$ cat src/rtl/axi_pkg.sv
// axi_pkg
// Shared AXI-Lite definitions for the initiator and its helpers.
// Contents:
//   RESP_*            AXI response codes
//   TIMEOUT_RDATA     read data returned when a transaction is abandoned
//   master_state_e    state encoding of the AXI-Lite master FSM
//   respIsErr()       true for any response other than OKAY
package axi_pkg;

  localparam logic [1:0] RESP_OKAY   = 2'b00;
  localparam logic [1:0] RESP_EXOKAY = 2'b01;
  localparam logic [1:0] RESP_SLVERR = 2'b10;
  localparam logic [1:0] RESP_DECERR = 2'b11;

  localparam logic [31:0] TIMEOUT_RDATA = 32'hDEADBEEF;

  typedef enum logic [1:0] {
    IDLE  = 2'd0,
    WRITE = 2'd1,
    READ  = 2'd2,
    RESP  = 2'd3
  } master_state_e;

  // EXOKAY is not expected on AXI-Lite, so it is reported as an error too.
  function automatic logic respIsErr(input logic [1:0] resp);
    return resp != RESP_OKAY;
  endfunction

endpackage

$ cat src/rtl/axi_watchdog.sv
// axi_watchdog
// Cycle counter that flags a bus transaction which has been outstanding
// for TIMEOUT_CYCLES cycles. Only built when AXI_MASTER_TIMEOUT_EN is defined.
// Ports:
//   clk_i      clock
//   rst_i      synchronous active-high reset
//   start_i    transaction accepted this cycle; clears the count
//   active_i   a transaction is outstanding; count advances
//   expired_o  the count reaches TIMEOUT_CYCLES at the coming edge
module axi_watchdog #(
  parameter int unsigned TIMEOUT_CYCLES = 1024
) (
  input  logic clk_i,
  input  logic rst_i,
  input  logic start_i,
  input  logic active_i,
  output logic expired_o
);

  localparam int unsigned CW = $clog2(TIMEOUT_CYCLES + 1);

  logic [CW-1:0] count_q;

  // Count starts at 0 on state entry and advances once per outstanding cycle.
  always_ff @(posedge clk_i) begin
    if (rst_i) begin
      count_q <= '0;
    end else if (start_i) begin
      count_q <= '0;
    end else if (active_i) begin
      count_q <= count_q + CW'(1);
    end
  end

  // Flagging one count early lets the FSM leave on the edge where the
  // count would reach the limit.
  assign expired_o = active_i && (count_q == CW'(TIMEOUT_CYCLES - 1));

endmodule

$ cat src/rtl/axi_lite_master.sv
// axi_lite_master
// Single-outstanding AXI4-Lite initiator. Turns one load/store request into
// an AXI-Lite read or write and returns a one-cycle response pulse.
// Optional feature: define AXI_MASTER_TIMEOUT_EN to abandon a transaction
// after TIMEOUT_CYCLES cycles (rsp_err = 1, rsp_rdata = 32'hDEADBEEF).
// Ports:
//   AXI_ACLK, AXI_ARESET         clock, synchronous active-high reset
//   req_valid/req_ready          request handshake (ready only in IDLE)
//   req_we/addr/wdata/wstrb      request payload, latched on acceptance
//   rsp_valid/rsp_rdata/rsp_err  one-cycle completion pulse
//   AXI_AW*/W*/B*/AR*/R*         AXI-Lite master channels
module axi_lite_master
  import axi_pkg::*;
#(
  parameter int unsigned AXI_AWIDTH     = 32,
  parameter int unsigned AXI_DWIDTH     = 32,
  parameter int unsigned TIMEOUT_CYCLES = 1024
) (
  input  logic                    AXI_ACLK,
  input  logic                    AXI_ARESET,
  input  logic                    req_valid,
  output logic                    req_ready,
  input  logic                    req_we,
  input  logic [AXI_AWIDTH-1:0]   req_addr,
  input  logic [AXI_DWIDTH-1:0]   req_wdata,
  input  logic [AXI_DWIDTH/8-1:0] req_wstrb,
  output logic                    rsp_valid,
  output logic [AXI_DWIDTH-1:0]   rsp_rdata,
  output logic                    rsp_err,
  output logic [AXI_AWIDTH-1:0]   AXI_AWADDR,
  output logic                    AXI_AWVALID,
  input  logic                    AXI_AWREADY,
  output logic [AXI_DWIDTH-1:0]   AXI_WDATA,
  output logic [AXI_DWIDTH/8-1:0] AXI_WSTRB,
  output logic                    AXI_WVALID,
  input  logic                    AXI_WREADY,
  input  logic [1:0]              AXI_BRESP,
  input  logic                    AXI_BVALID,
  output logic                    AXI_BREADY,
  output logic [AXI_AWIDTH-1:0]   AXI_ARADDR,
  output logic                    AXI_ARVALID,
  input  logic                    AXI_ARREADY,
  input  logic [AXI_DWIDTH-1:0]   AXI_RDATA,
  input  logic [1:0]              AXI_RRESP,
  input  logic                    AXI_RVALID,
  output logic                    AXI_RREADY
);

  master_state_e           state_q;
  logic                    awValid_q, wValid_q, bReady_q, arValid_q, rReady_q;
  logic [AXI_AWIDTH-1:0]   awAddr_q, arAddr_q;
  logic [AXI_DWIDTH-1:0]   wData_q, rspRdata_q;
  logic [AXI_DWIDTH/8-1:0] wStrb_q;
  logic                    rspValid_q, rspErr_q;
  logic                    awDone, wDone, bAccept, rAccept, timeoutHit;

  // A channel counts as done once its VALID has dropped, or when its
  // handshake happens this very cycle; B is only taken once both are done.
  assign awDone  = !awValid_q || AXI_AWREADY;
  assign wDone   = !wValid_q || AXI_WREADY;
  assign bAccept = bReady_q && AXI_BVALID && awDone && wDone;
  assign rAccept = rReady_q && AXI_RVALID;

`ifdef AXI_MASTER_TIMEOUT_EN
  axi_watchdog #(
    .TIMEOUT_CYCLES(TIMEOUT_CYCLES)
  ) uWatchdog (
    .clk_i    (AXI_ACLK),
    .rst_i    (AXI_ARESET),
    .start_i  ((state_q == IDLE) && req_valid),
    .active_i ((state_q == WRITE) || (state_q == READ)),
    .expired_o(timeoutHit)
  );
`else
  assign timeoutHit = 1'b0;
`endif

  // Whole controller: every bus and response output is a register so no
  // VALID ever depends combinationally on a READY. The response registers
  // are loaded on the edge that enters RESP, so rsp_valid is high exactly
  // while the FSM sits in RESP.
  always_ff @(posedge AXI_ACLK) begin
    if (AXI_ARESET) begin
      state_q    <= IDLE;
      awValid_q  <= 1'b0;
      wValid_q   <= 1'b0;
      bReady_q   <= 1'b0;
      arValid_q  <= 1'b0;
      rReady_q   <= 1'b0;
      awAddr_q   <= '0;
      arAddr_q   <= '0;
      wData_q    <= '0;
      wStrb_q    <= '0;
      rspValid_q <= 1'b0;
      rspErr_q   <= 1'b0;
      rspRdata_q <= '0;
    end else begin
      rspValid_q <= 1'b0;
      unique case (state_q)
        IDLE: begin
          if (req_valid) begin
            if (req_we) begin
              awAddr_q  <= req_addr;
              wData_q   <= req_wdata;
              wStrb_q   <= req_wstrb;
              awValid_q <= 1'b1;
              wValid_q  <= 1'b1;
              bReady_q  <= 1'b1;
              state_q   <= WRITE;
            end else begin
              arAddr_q  <= req_addr;
              arValid_q <= 1'b1;
              rReady_q  <= 1'b1;
              state_q   <= READ;
            end
          end
        end
        WRITE: begin
          if (timeoutHit) begin
            awValid_q  <= 1'b0;
            wValid_q   <= 1'b0;
            bReady_q   <= 1'b0;
            rspValid_q <= 1'b1;
            rspErr_q   <= 1'b1;
            rspRdata_q <= AXI_DWIDTH'(TIMEOUT_RDATA);
            state_q    <= RESP;
          end else begin
            if (AXI_AWREADY) awValid_q <= 1'b0;
            if (AXI_WREADY) wValid_q <= 1'b0;
            if (bAccept) begin
              bReady_q   <= 1'b0;
              rspValid_q <= 1'b1;
              rspErr_q   <= respIsErr(AXI_BRESP);
              rspRdata_q <= '0;
              state_q    <= RESP;
            end
          end
        end
        READ: begin
          if (timeoutHit) begin
            arValid_q  <= 1'b0;
            rReady_q   <= 1'b0;
            rspValid_q <= 1'b1;
            rspErr_q   <= 1'b1;
            rspRdata_q <= AXI_DWIDTH'(TIMEOUT_RDATA);
            state_q    <= RESP;
          end else begin
            if (AXI_ARREADY) arValid_q <= 1'b0;
            // RREADY is held until R completes, so a responder that waits
            // for RREADY before granting ARREADY can still make progress.
            if (rAccept) begin
              arValid_q  <= 1'b0;
              rReady_q   <= 1'b0;
              rspValid_q <= 1'b1;
              rspErr_q   <= respIsErr(AXI_RRESP);
              rspRdata_q <= AXI_RDATA;
              state_q    <= RESP;
            end
          end
        end
        RESP: begin
          state_q <= IDLE;
        end
        default: begin
          state_q <= IDLE;
        end
      endcase
    end
  end

  assign req_ready   = (state_q == IDLE);
  assign rsp_valid   = rspValid_q;
  assign rsp_rdata   = rspRdata_q;
  assign rsp_err     = rspErr_q;
  assign AXI_AWADDR  = awAddr_q;
  assign AXI_AWVALID = awValid_q;
  assign AXI_WDATA   = wData_q;
  assign AXI_WSTRB   = wStrb_q;
  assign AXI_WVALID  = wValid_q;
  assign AXI_BREADY  = bReady_q;
  assign AXI_ARADDR  = arAddr_q;
  assign AXI_ARVALID = arValid_q;
  assign AXI_RREADY  = rReady_q;

endmodule

$ cat config.mk
export PLATFORM = ihp-sg13g2
export DESIGN_NAME = axi_lite_master
export DESIGN_NICKNAME = d
export VERILOG_FILES = /design/src/rtl/axi_pkg.sv /design/src/rtl/axi_watchdog.sv /design/src/rtl/axi_lite_master.sv
export SDC_FILE = /design/constraint.sdc
export NUM_CORES = 1
export LEC_CHECK = 0
export BUFFER_PORTS_ARGS = -buffer_cell sg13g2_buf_2
export CORE_MARGIN = 20
export CORE_UTILIZATION = 33
export CTS_CLUSTER_SIZE = 4
export DETAILED_ROUTE_END_ITERATION = 10
export HOLD_SLACK_MARGIN = 0.1
export PLACE_DENSITY = 0.6
export SETUP_SLACK_MARGIN = 0.1
export SLEW_MARGIN = 20
export SYNTH_ARGS = -nofsm -noshare
export SYNTH_HDL_FRONTEND = slang
export SYNTH_HIERARCHICAL = 1
export SYNTH_SLANG_ARGS = --single-unit
$ cat constraint.sdc
create_clock -name AXI_ACLK -period 2.3 [get_ports AXI_ACLK]
set_input_delay 0.46 -clock AXI_ACLK [delete_from_list [all_inputs] [get_ports AXI_ACLK]]
set_output_delay 0.46 -clock AXI_ACLK [all_outputs]
set_load 0.05 [all_outputs]
==> results, run 1 <==
- The flow ran to the end, but the final reports show violations.
- The checks that failed: fanout limit.
- Setup violations remaining at the end of the flow were counted as 0.
- The deepest level of the CTS H-tree is 5.
- Data on the critical path is required at its endpoint by 2.54 ns.
- After detailed placement, the total cell area comes to 14700 µm².
- The design draws 7.00 mW.
- The number of max-fanout violations in the final report is 1.
- The kind of critical path is reg -> reg.
- The final antenna-violating net count is 0.
- For this configuration, the core starts out at a cell density of 0.341.
- The cell internal power dissipation is 5.70 mW.
- Of the total power, registers draw 0.497.
- The area of the mapped netlist is 11600 µm².
- The worst register-to-register path has a setup slack of 0.76 ns.
- Entering global routing, the biggest net connects 17 pins.
- The first TritonRoute pass finished after 4 iterations.
- In this run the power density over the cells is 429 nW/µm².
- The clock latency reported for the late side of the worst-skew pair is 0.37 ns.
- Before CTS, the worst setup slack after placement is 0.641 ns.
- Summed over all cells, the static leakage comes to 1200 nW.
- The per-cell routed wire length is 25.5 µm.
- The clock transition time at the flip-flop clock pins of the worst setup and hold paths is 0.03 ns.
- In this run the worst hold path is classified as in -> reg.
- Counting along the longest clock path gives a buffer depth of 3.
- Static timing analysis puts the maximum clock frequency at 649 MHz.
- The critical path launch point type is a register.
- The total instance count after detailed placement is 1050.
- After floorplanning, the core was divided into 48 placement rows.
- The endpoint of the worst-slack reg-to-reg timing path is rsp_rdata[4]$_SDFFE_PP0P_.
- The number of antenna diodes in the final layout is 0.
- For this run the aggregate overflow at the end of global routing stands at 0.
- The number of global-route vias before repair was 5884.
- The routed wire length is 28.4 mm.
- Along the worst path, the maximum fanout reaches 8.
- Setup repair after global routing left no endpoint under its margin.
- In this run, the number of DRC markers left after iteration 0 of detailed routing was 148.
- Of the available clock period, the critical path in the final layout requires 0.670.
- STA classifies the critical path endpoint as a register.
- The uppermost signal routing layer after detailed routing is Metal5.
- After detailed routing, the number of remaining DRC violations is 0.
- Ranked by total cell area, the synthesized netlist is headed by sg13g2_dfrbpq_1 60%, sg13g2_nand2_1 13%, sg13g2_a21oi_1 8.3%, sg13g2_mux2_1 5.2%, sg13g2_nor2b_1 2.8%.
- The detailed router put a total of 14.7 mm of wire on Metal2.
- For this run, the post-layout net count is 1214.
- Summed over all nets, the half-perimeter wirelength after detailed placement is 22.9 mm.
- The headroom to the max-slew limit is 0.852.
- The number of clock sinks is 141.
- The number of violations of the max-capacitance limit is 0.
- The initial antenna violation count is 0.
- Input and output buffers added on the ports amount to 252.
- The transition time at the pin with the least slew margin is 0.372 ns.
- The worst voltage drop across the vdd grid is 0.00668 V.
- The worst reg-to-reg path cell count is 7.
- The vias after detailed routing is 5393.
- In this run the horizontal extent of the chip is 227 µm.
- The wire length of the first global-routing pass is 42.2 mm.
- The endpoint with the worst hold slack is AXI_WDATA[26]$_SDFFE_PP0P_.
- The net switching power is 1.31 mW.
- The routability-driven placement congestion ratio is 0.574.
- The global-route usage over all layers is 0.0729.
- The number of pins exceeding their max-slew limit in the final report is 0.
- sg13g2_dfrbpq_1 takes more of the synthesized area than any other cell.
- The master cell of the clock root buffer is sg13g2_buf_8.
- Of the total power, the clock network draws 0.425.
- After synthesis the netlist holds a flip-flop and latch count of 141.
- Along the worst hold path, the cell count comes to 3.
- Buffers inserted to repair hold after CTS numbered 0.
- Counting every instance in the synthesized netlist gives 639.
- The number of warning messages in the yosys log is 3.
- The share of total power dissipated in combinational logic is 0.078.
- Of the post-synthesis cell area, the dominant cell type holds 0.596.
- Synthesis instantiated 24 different standard cells from the library.
- For the final routed database, the setup TNS stands at 0 ns.
- Averaged over all synthesized cells, the footprint is 18.1 µm².
- Summing all multi-input logic gate instances after layout gives 3960 µm².
- The final hold slack is 0.265 ns.
- In the final layout, the share of cells above drive strength 1 is 0.283.
- The top-level I/O count is 253.
- The via-per-instance ratio is 4.85.
- The finished cells cover 16300 µm².
- The number of tap cells inserted is 0.
- The floorplan step defined a die boundary enclosing 51700 µm².
- The fraction of power spent switching nets is 0.186.
- Buffers inserted during clock tree synthesis total 49.
- The number of filler cells placed in the layout is 2013.
- The wire length on Metal4 is 266 µm.
- Measured along the y axis, the die boundary spans 227 µm.
- The number of hold-slack violations in the final timing report came to 0.
- The worst path meets setup with 0.760 ns of slack.
- In this run the critical register-to-register path is launched from state_q[1]$_SDFFE_PP0P_.
- The share of the Yosys chip area taken by registers is 0.596.
- The count of cells in the finished layout, fillers not included, comes to 1112.
- The worst endpoint data arrival time is 1.78 ns.
- The CTS tree is done.
- Clock skew on the completed layout was measured at 0.00509 ns.
- Relative to the synthesized area, the layout overhead comes to 40.6%.
- The minimum clock period is 1.54 ns.
- The floorplan step defined a core boundary enclosing 34000 µm².
- The total length of routed Metal3 wires is 13.4 mm.
- The register area is 6910 µm².
- The worst hold path begins at req_wdata[26].
- Gates resized during post-CTS repair numbered 0.
- Measured on the finished design, the core utilization comes to 0.480.
- The setup fix buffers added after clock tree synthesis is 0.
## final cells by class
class	instances	area share
Multi-Input combinational cell	441	0.243
Sequential cell	141	0.423
Clock inverter	13	0.00434
Tie cell	141	0.0627
Inverter	8	0.00267
Timing Repair Buffer	319	0.172
Clock buffer	49	0.0922
## worst max-delay path by stage
stage          slack (ns)                    start                    endpoint  depth (start not counted)
5_1_grt              0.61  state_q[1]$_SDFFE_PP0P_   rsp_rdata[4]$_SDFFE_PP0P_                          7
2_1_floorplan        1.14               AXI_BVALID  rsp_rdata[10]$_SDFFE_PP0P_                          6
4_1_cts              0.73  state_q[1]$_SDFFE_PP0P_   rsp_rdata[4]$_SDFFE_PP0P_                          7
3_5_place_dp         0.64              AXI_AWREADY   rsp_rdata[4]$_SDFFE_PP0P_                          7
6_report             0.76  state_q[1]$_SDFFE_PP0P_   rsp_rdata[4]$_SDFFE_PP0P_                          7
3_3_place_gp         0.68               AXI_BVALID   rsp_rdata[2]$_SDFFE_PP0P_                          7
## worst max-delay path, stage by stage, from the launching register on
cell	delay, ns
sg13g2_dfrbpq_1	0.24
sg13g2_buf_1	0.18
sg13g2_nand2b_2	0.14
sg13g2_nor3_2	0.17
sg13g2_nor2_2	0.15
sg13g2_buf_2	0.15
sg13g2_buf_1	0.20
sg13g2_mux2_1	0.19
## power by group through the flow
stage | Clock [mW] | Combinational [mW] | Sequential, mW
after floorplan | 0 | 0.208 | 3.65
after global placement | 0 | 0.546 | 3.50
after detailed placement | 0 | 0.547 | 3.51
after CTS | 3.02 | 0.548 | 3.48
after global routing | 3.14 | 0.594 | 3.48
final | 2.98 | 0.545 | 3.48
## cell usage in the layout (no fill, tap or decap), types with 3 or more instances in the layout
cell	netlist	final
sg13g2_buf_2	16	259
sg13g2_nand2_1	203	203
sg13g2_dfrbpq_1	141	141
sg13g2_tiehi	1	141
sg13g2_a21oi_1	106	106
sg13g2_buf_1	15	59
sg13g2_nor2b_1	36	36
sg13g2_and2_1	35	35
sg13g2_buf_8	6	34
sg13g2_mux2_1	33	33
sg13g2_inv_1	8	21
sg13g2_buf_16	4	16
sg13g2_o21ai_1	10	10
sg13g2_nor3_1	4	4
sg13g2_nor2_1	4	4
sg13g2_nor2_2	3	3
## cell usage after synthesis, drive strengths merged
cell type	number
a21oi	106
a221oi	1
and2	35
buf	48
dfrbpq	141
inv	8
mux2	33
nand2	203
nand2b	2
nand3	1
nor2	7
nor2b	36
nor3	5
nor4	1
o21ai	10
or2	1
tiehi	1
## sequential cells by signal, summed over array words and instances (netlist names), 2 cells and up
signal      count
AXI_AWADDR     32
AXI_ARADDR     32
state_q         2
AXI_WSTRB       4
rsp_rdata      32
AXI_WDATA      32
## metal layers
layer / up-vias / track usage
Metal1: 2978 / -
Metal2: 2375 / 0.171
Metal3: 38 / 0.125
Metal4: 2 / 0
Metal5: - / 0
## cells by family (layout without fill, tap and decap cells)
kind of cell / count (synthesis) / count (layout) / synth area share
AND/OR/NAND/NOR: 291 / 291 / 0.198
flip-flops: 141 / 141 / 0.596
AO/OA/AOI/OAI: 117 / 117 / 0.0920
buffers and inverters: 56 / 389 / 0.0623
multiplexers: 33 / 33 / 0.0516
other: 1 / 141 / 0.000626
Power figures use the tool's default switching activity.
==> run 2, diff against run 1 <==
Settings changed: PLACE_DENSITY 0.6 to 0.62.
Clock period 2.3 ns to 1.3 ns, I/O delays scaled along.
==> results, run 2 (synthesis gave the netlist of run 1 again) <==
- The flow ran to the end, but the final reports show violations.
- The checks that failed: fanout limit.
- The longest individual stage delay on the worst path is 0.19 ns (-0.05 ns).
- The total length of routed Metal3 wires is 14.1 mm (+5.1%).
- The final hold slack came to 0.147 ns (-0.117 ns).
- The via-per-instance ratio is 4.81 (-0.79%).
- The number of tap cells inserted is 0 (unchanged).
- The signed area change from the synthesized netlist to the final layout is 52.2%.
- The global-route usage over all layers was 0.0765 (+0.00360).
- The number of max-fanout violations in the final report came to 1 (unchanged).
- The wire length of the first global-routing pass is 44.8 mm (+6.2%).
- The worst path setup slack after routing was 0.160 ns (-0.600 ns).
- The number of buffers between clock root and the deepest sink is 3 (unchanged).
- The worst endpoint data arrival time is 0.88 ns (-0.90 ns).
- The largest net degree at the start of global routing is 17 (unchanged).
- The kind of capture point of the worst setup path is an output port.
- Setup repair after global routing left no endpoint under its margin.
- The final setup violation count is 0 (unchanged).
- The overall die width is 227 µm (unchanged).
- The headroom to the max-slew limit is 0.916 (+0.0646).
- The final period utilization is 0.877.
- The library cell used most frequently in the layout, excluding fill and tap cells, is sg13g2_buf_2.
- The worst voltage drop across the vdd grid is 0.0251 V (+280%).
- The critical path is of the reg -> out type.
- The startpoint identified for the worst register-to-register timing path is state_q[1]$_SDFFE_PP0P_.
- The endpoint of the worst-slack reg-to-reg timing path is AXI_AWADDR[18]$_SDFFE_PP0P_.
- The kind of cell with the highest combined delay along the critical path is buffers and inverters.
- The number of buffers and inverters on the critical path is 2 (-1).
- STA classifies the critical path startpoint as a register.
- The Metal2 wire length is 15.0 mm (+2.1%).
- The top-level I/O count was 253 (unchanged).
- The post-route DRC violation count was 0 (unchanged).
- For hold timing, the worst endpoint is rsp_rdata[20]$_SDFFE_PP0P_.
- The number of hold-slack violations in the final timing report was 0 (unchanged).
- The number of violations of the max-capacitance limit is 0 (unchanged).
- The post-place setup slack was 0.0782 ns (-0.563 ns).
- The maximum fanout count along the critical path came to 4 (-4).
- The number of buffer cells added on primary ports is 252 (unchanged).
- The clock skew after layout is 0.00868 ns (+0.00359 ns).
- Subtracting the final worst setup slack from the clock period gives 1.14 ns.
- The worst hold-check path type is in -> reg.
- The total core area is 34000 µm² (unchanged).
- The routability-driven placement congestion ratio came to 0.573 (about the same).
- The worst min-delay path startpoint is AXI_RDATA[20].
- The initial antenna violation count is 0 (unchanged).
- Walking the worst path, the cells encountered are buf_2, nor2_2, buf_8.
- The transition time at the pin with the least slew margin was 0.210 ns (-0.162 ns).
- The total negative slack is 0 ns (unchanged).
- The total instance count after detailed placement came to 1060 (+0.95%).
- The power consumption is 12.5 mW (+79%).
- The count of inserted antenna diode cells is 0 (unchanged).
- Based on the critical path, the design can be clocked at up to 877 MHz.
- The number of buffers created by CTS is 49 (unchanged).
- The number of global-route vias before repair is 6306 (+7.2%).
- The layout cell share with drive strength beyond 1 was 0.277 (-0.00582).
- The number of clock sinks is 141 (unchanged).
- The die outline area came to 51700 µm² (unchanged).
- The critical path data required time is 1.04 ns (-1.50 ns).
- The areal power density over the cells came to 711 nW/µm² (+66%).
- The clock transition time at the flip-flop clock pins of the worst setup and hold paths is 0.03 ns (about the same).
- The wire length on Metal4 is 367 µm (+38%).
- The worst reg-to-reg path cell count is 8 (+1).
- The sum of net half-perimeters after detailed placement came to 23.1 mm (+1.1%).
- The number of standard-cell rows in the floorplan came to 48 (unchanged).
- The vias after detailed routing is 5740 (+6.4%).
- The register-to-register path setup slack came to 0.18 ns (-0.58 ns).
- The vertical die dimension was 227 µm (unchanged).
- The global route total overflow is 0 (unchanged).
- The starting density of the core came to 0.341 (unchanged).
- The detailed-routing iteration count for the pre-antenna-repair pass is 4 (unchanged).
- The routed wire length is 29.5 mm (+3.9%).
- The deepest level of the CTS H-tree is 5 (unchanged).
- The number of nets in the finished design is 1295 (+6.7%).
- The final antenna-violating net count is 0 (unchanged).
- The library cells used most frequently in the layout, excluding fill and tap cells, are 263 x sg13g2_buf_2, 203 x sg13g2_nand2_1, 141 x sg13g2_tiehi, 140 x sg13g2_dfrbpq_1, 106 x sg13g2_a21oi_1.
- The clock latency reported for the late side of the worst-skew pair was 0.37 ns (about the same).
- The master cell of the clock root buffer is sg13g2_buf_8.
- For this design, the slowest cell found on the critical path is sg13g2_dfrbpq_2.
- TritonCTS built the clock tree.
- The number of pins exceeding their max-slew limit in the final report is 0 (unchanged).
- The standby leakage power is 1150 nW (-4.3%).
- The count of placed standard cells in the final layout, fillers left out was 1193 (+7.3%).
- The count of cells along the worst hold path came to 3 (unchanged).
- The count of routing violations after the opening detailed-route iteration came to 156 (+5.4%).
- The per-cell routed wire length is 24.7 µm (-3.2%).
run 2: changes by cell type in the layout (fill, tap and decap cells not counted), sizes merged:
cell,before,now
dlygate4sd3,0,68
buf,368,381
run 2: through the flow:
| step | utilization | instance area (µm²) |
|---|---|---|
| 3_5_place_dp | 0.439 | 14900 |
| 5_1_grt | 0.520 | 17700 |
| 6_report | 0.520 | 17700 |
| 3_3_place_gp | 0.439 | 14900 |
| 4_1_cts | 0.519 | 17600 |
| 2_1_floorplan | - | 12600 |
run 2: timing repair:
action                     CTS  global route
pin swaps                    0             3
setup endpoints to repair    1            45
cloned                       0             0
resized for setup            2             5
setup buffers                0             3
hold buffers                68             0
hold endpoints to repair   100             0
run 2: how the worst max path moves through the flow:
stage	start	to	depth (start not counted)
finish	state_q[1]$_SDFFE_PP0P_	req_ready	3
global route	state_q[1]$_SDFFE_PP0P_	req_ready	3
global placement	AXI_WREADY	rsp_rdata[3]$_SDFFE_PP0P_	6
floorplan	state_q[0]$_SDFFE_PP0P_	AXI_AWADDR[30]$_SDFFE_PP0P_	8
detailed placement	AXI_WREADY	rsp_rdata[7]$_SDFFE_PP0P_	6
CTS	state_q[1]$_SDFFE_PP0P_	req_ready	3
run 2: per-layer routing:
| metal | GRT usage | part of all wire |
|---|---|---|
| Metal2 | 0.176 | 0.51 |
| Metal3 | 0.133 | 0.48 |
| Metal4 | 0.00136 | 0.012 |
| Metal5 | 0 | 0 |
run 2: tightest hold or removal path, stage by stage:
cell and delay [ns]:
sg13g2_buf_2 0.06, sg13g2_and2_1 0.06, sg13g2_mux2_1 0.10
run 2: cell type report:
class                           count  area [µm²]
Clock buffer                       49        1500
Clock inverter                     13        70.8
Fill cell                        1908       16300
Inverter                            8        43.5
Multi-Input combinational cell    441        3960
Sequential cell                   141        6910
Tie cell                          141        1020
Timing Repair Buffer              400        4140
run 2: report_power, final:
part	switching, mW	internal (mW)
combinational	0.685	0.449
clock	1.59	3.67
sequential	0.0577	6.10
total	2.33	10.2
==> run 3, diff against run 2 <==
Settings changed: PLACE_DENSITY 0.62 to 0.6, SYNTH_HIERARCHICAL 1 to default.
Clock period 1.3 ns to 1.1 ns, I/O delays scaled along.
==> results, run 3 <==
- The run finished, with violations left.
- The checks that failed: fanout limit.
- The sum of net half-perimeters after detailed placement came to 23.4 mm (+1.3%).
- The maximum fanout count along the critical path is 5 (+1).
- The kind of critical path is reg -> out.
- The total instance count after detailed placement came to 1072 (+1.1%).
- The fraction of the yosys area taken by sequential cells was 0.596 (unchanged).
- The number of hold-slack violations in the final timing report came to 0 (unchanged).
- The total negative slack is 0 ns (unchanged).
- The area share of the largest cell type after synthesis is 0.596 (unchanged).
- TritonCTS built the clock tree.
- By count the netlist is led by 203 x sg13g2_nand2_1, 141 x sg13g2_dfrbpq_1, 106 x sg13g2_a21oi_1.
- Counting I/O delays and the setup requirement, the final critical path takes 1.07 ns.
- Leaving out fill and tap cells, the most frequent cells in the layout are 243 x sg13g2_buf_2, 141 x sg13g2_tiehi, 135 x sg13g2_dfrbpq_1, 114 x sg13g2_nand2_1, 99 x sg13g2_dlygate4sd3_1.
- The number of filler cells placed in the layout came to 1733 (-9.2%).
- The largest net degree at the start of global routing was 17 (unchanged).
- The standby leakage power is 1050 nW (-9.0%).
- The multi-input logic area is 4690 µm² (+18%).
- The detailed-routing iteration count for the pre-antenna-repair pass came to 4 (unchanged).
- The most used flip-flop cell after synthesis is sg13g2_dfrbpq_1.
- The deepest level of the CTS H-tree was 5 (unchanged).
- In this run the worst hold path is classified as in -> reg.
- The number of nets in the finished design came to 1358 (+4.9%).
- The number of buffers between clock root and the deepest sink is 3 (unchanged).
- The number of buffers created by CTS is 49 (unchanged).
- The master cell of the clock root buffer is sg13g2_buf_8.
- The vias after detailed routing is 6183 (+7.7%).
- The top-level I/O count is 253 (unchanged).
- The final antenna-violating net count is 0 (unchanged).
- The routability-driven placement congestion ratio is 0.579 (+0.94%).
- The count of placed standard cells in the final layout, fillers left out was 1256 (+5.3%).
- The clock latency reported for the late side of the worst-skew pair was 0.37 ns (about the same).
- The count of mapped cells out of synthesis is 639 (unchanged).
- The number of pins exceeding their max-slew limit in the final report is 0 (unchanged).
- The count of inserted antenna diode cells is 0 (unchanged).
- Setup repair after global routing could not meet its margin everywhere.
- The worst path setup slack after routing is 0.0302 ns (-0.130 ns).
- The starting density of the core was 0.341 (unchanged).
- The critical path data required time is 0.88 ns (-0.16 ns).
- Compared with the post-synthesis result, the final layout area differs by 75.5%.
- The worst voltage drop across the vdd grid was 0.0116 V (-54%).
- The cell area after layout was 20400 µm² (+15%).
- The instance area after placement is 15400 µm² (+3.4%).
- The die outline area came to 51700 µm² (unchanged).
- The register area is 6920 µm² (+0.13%).
- The worst endpoint data arrival time is 0.85 ns (-0.03 ns).
- The register bit count reported by yosys is 141 (unchanged).
- The count of routing violations after the opening detailed-route iteration is 268 (+72%).
- The per-cell routed wire length came to 26.2 µm (+6.0%).
- The critical path launch point type is a register.
- The layout cell share with drive strength beyond 1 is 0.430 (+0.152).
- The wire length of the first global-routing pass is 46.3 mm (+3.4%).
- The via-per-instance ratio came to 4.92 (+2.3%).
- The final core area utilization was 0.599 (+0.0797).
- The global-route usage over all layers is 0.0792 (+0.00275).
- The number of global-route vias before repair is 6583 (+4.4%).
- The headroom to the max-slew limit was 0.897 (-0.0194).
- The routed wire length came to 32.9 mm (+12%).
- STA classifies the critical path endpoint as an output port.
- The number of buffer cells added on primary ports was 252 (unchanged).
- The number of standard-cell rows in the floorplan was 48 (unchanged).
- The area of the mapped netlist is 11600 µm² (unchanged).
- The post-route DRC violation count is 0 (unchanged).
- The areal power density over the cells is 757 nW/µm² (+6.5%).
- Of all cell types, the one taking the most synthesized area is sg13g2_dfrbpq_1.
- The final period utilization is 0.973.
- The vertical die dimension is 227 µm (unchanged).
- The number of clock sinks was 141 (unchanged).
- The final setup violation count came to 0 (unchanged).
- The initial antenna violation count is 0 (unchanged).
- The global route total overflow came to 0 (unchanged).
- The number of max-fanout violations in the final report is 1 (unchanged).
- The number of warning messages in the yosys log is 1 (-2).
- The transition time at the pin with the least slew margin came to 0.259 ns (+0.0487 ns).
- The post-place setup slack is -0.0683 ns (-0.147 ns).
- The total core area came to 34000 µm² (unchanged).
- For this run, the top clock speed supported by timing is 935 MHz.
- The clock transition time at the flip-flop clock pins of the worst setup and hold paths is 0.03 ns (about the same).
- The number of tap cells inserted was 0 (unchanged).
- The most common cell after layout, fill and taps aside is sg13g2_buf_2.
- Ranked by total cell area, the synthesized netlist is headed by sg13g2_dfrbpq_1 60%, sg13g2_nand2_1 13%, sg13g2_a21oi_1 8.3%, sg13g2_mux2_1 5.2%, sg13g2_nor2b_1 2.8%.
- The average footprint of a synthesized cell came to 18.1 µm² (unchanged).
- The overall die width is 227 µm (unchanged).
- The clock skew after layout came to 0.00597 ns (-0.00271 ns).
- By instance count, the leading cell after synthesis is sg13g2_nand2_1.
- The number of unique standard cell types used by synthesis was 24 (unchanged).
- The number of violations of the max-capacitance limit was 0 (unchanged).
==> run 3: changes by cell type in the layout (fill, tap and decap cells not counted), moves of 5 or more <==
cell,change
sg13g2_a21oi_1,-73
sg13g2_a21oi_2,+73
sg13g2_buf_1,-8
sg13g2_buf_16,+19
sg13g2_buf_2,-20
sg13g2_buf_4,+14
sg13g2_buf_8,+27
sg13g2_dfrbpq_1,-5
sg13g2_dfrbpq_2,+5
sg13g2_dlygate4sd3_1,+31
sg13g2_nand2_1,-89
sg13g2_nand2_2,+89
==> run 3: per-stage QoR <==
| stage | hold slack [ns] | total power, mW |
|---|---|---|
| floorplan | 0.319 | 8.14 |
| global placement | 0.280 | 8.60 |
| detailed placement | 0.281 | 8.61 |
| CTS | 0.103 | 15.2 |
| global route | 0.106 | 15.9 |
| finish | 0.124 | 15.4 |
==> run 3: layout make-up <==
class,count,share of cell area
clock buffers,49,0.0739
clock inverters,13,0.00348
inverters,8,0.00214
multi-input cells,441,0.230
flip-flops and latches,141,0.340
tie cells,141,0.0503
repair buffers,463,0.300
==> run 3: path summary, 6_finish.rpt <==
| check | startpoint | end | slack [ns] | cells past startpoint |
|---|---|---|---|---|
| min | AXI_RDATA[19] | rsp_rdata[19]$_SDFFE_PP0P_ | 0.12 | 3 |
| max reg2reg | state_q[0]$_SDFFE_PP0P_ | AXI_WDATA[13]$_SDFFE_PP0P_ | 0.06 | 9 |
| max | state_q[0]$_SDFFE_PP0P_ | req_ready | 0.03 | 3 |
| min reg2reg | AXI_WDATA[22]$_SDFFE_PP0P_ | AXI_WDATA[22]$_SDFFE_PP0P_ | 0.29 | 2 |
==> run 3: timing repair <==
| item | CTS | global route |
|---|---|---|
| setup endpoints to repair | 93 | 152 |
| resized for setup | 17 | 204 |
| hold buffers | 98 | 1 |
| endpoints found under the hold margin | 130 | 1 |
| pin swaps | 3 | 56 |
| setup buffers | 10 | 13 |
==> run 3: cells by family (layout without fill, tap and decap cells) <==
logic type      count (synthesis)  after routing  synth area share
compound gates                117            117            0.0920
buf+inv                        56            533            0.0623
flops                         141            141             0.596
mux                            33             33            0.0516
other cells                     1            141          0.000626
simple gates                  291            291             0.198
==> run 3: metal layers <==
layer | track usage | routed length [µm] | vias up
Metal1 | - | - | 3271
Metal2 | 0.197 | 17900 | 2785
Metal3 | 0.125 | 14000 | 117
Metal4 | 0.00324 | 971 | 10
Metal5 | 0 | 23 | -
==> run 3: worst max-delay path, stage by stage, from the launching register on <==
cell	delay (ns)
sg13g2_dfrbpq_2	0.20
sg13g2_nor2_2	0.09
sg13g2_buf_2	0.10
sg13g2_buf_8	0.09
==> run 3: power by group <==
part | switching, mW | total, mW | internal [mW]
registers | 0.0865 | 7.30 | 7.21
clock network | 1.90 | 6.24 | 4.34
logic | 0.958 | 1.87 | 0.912
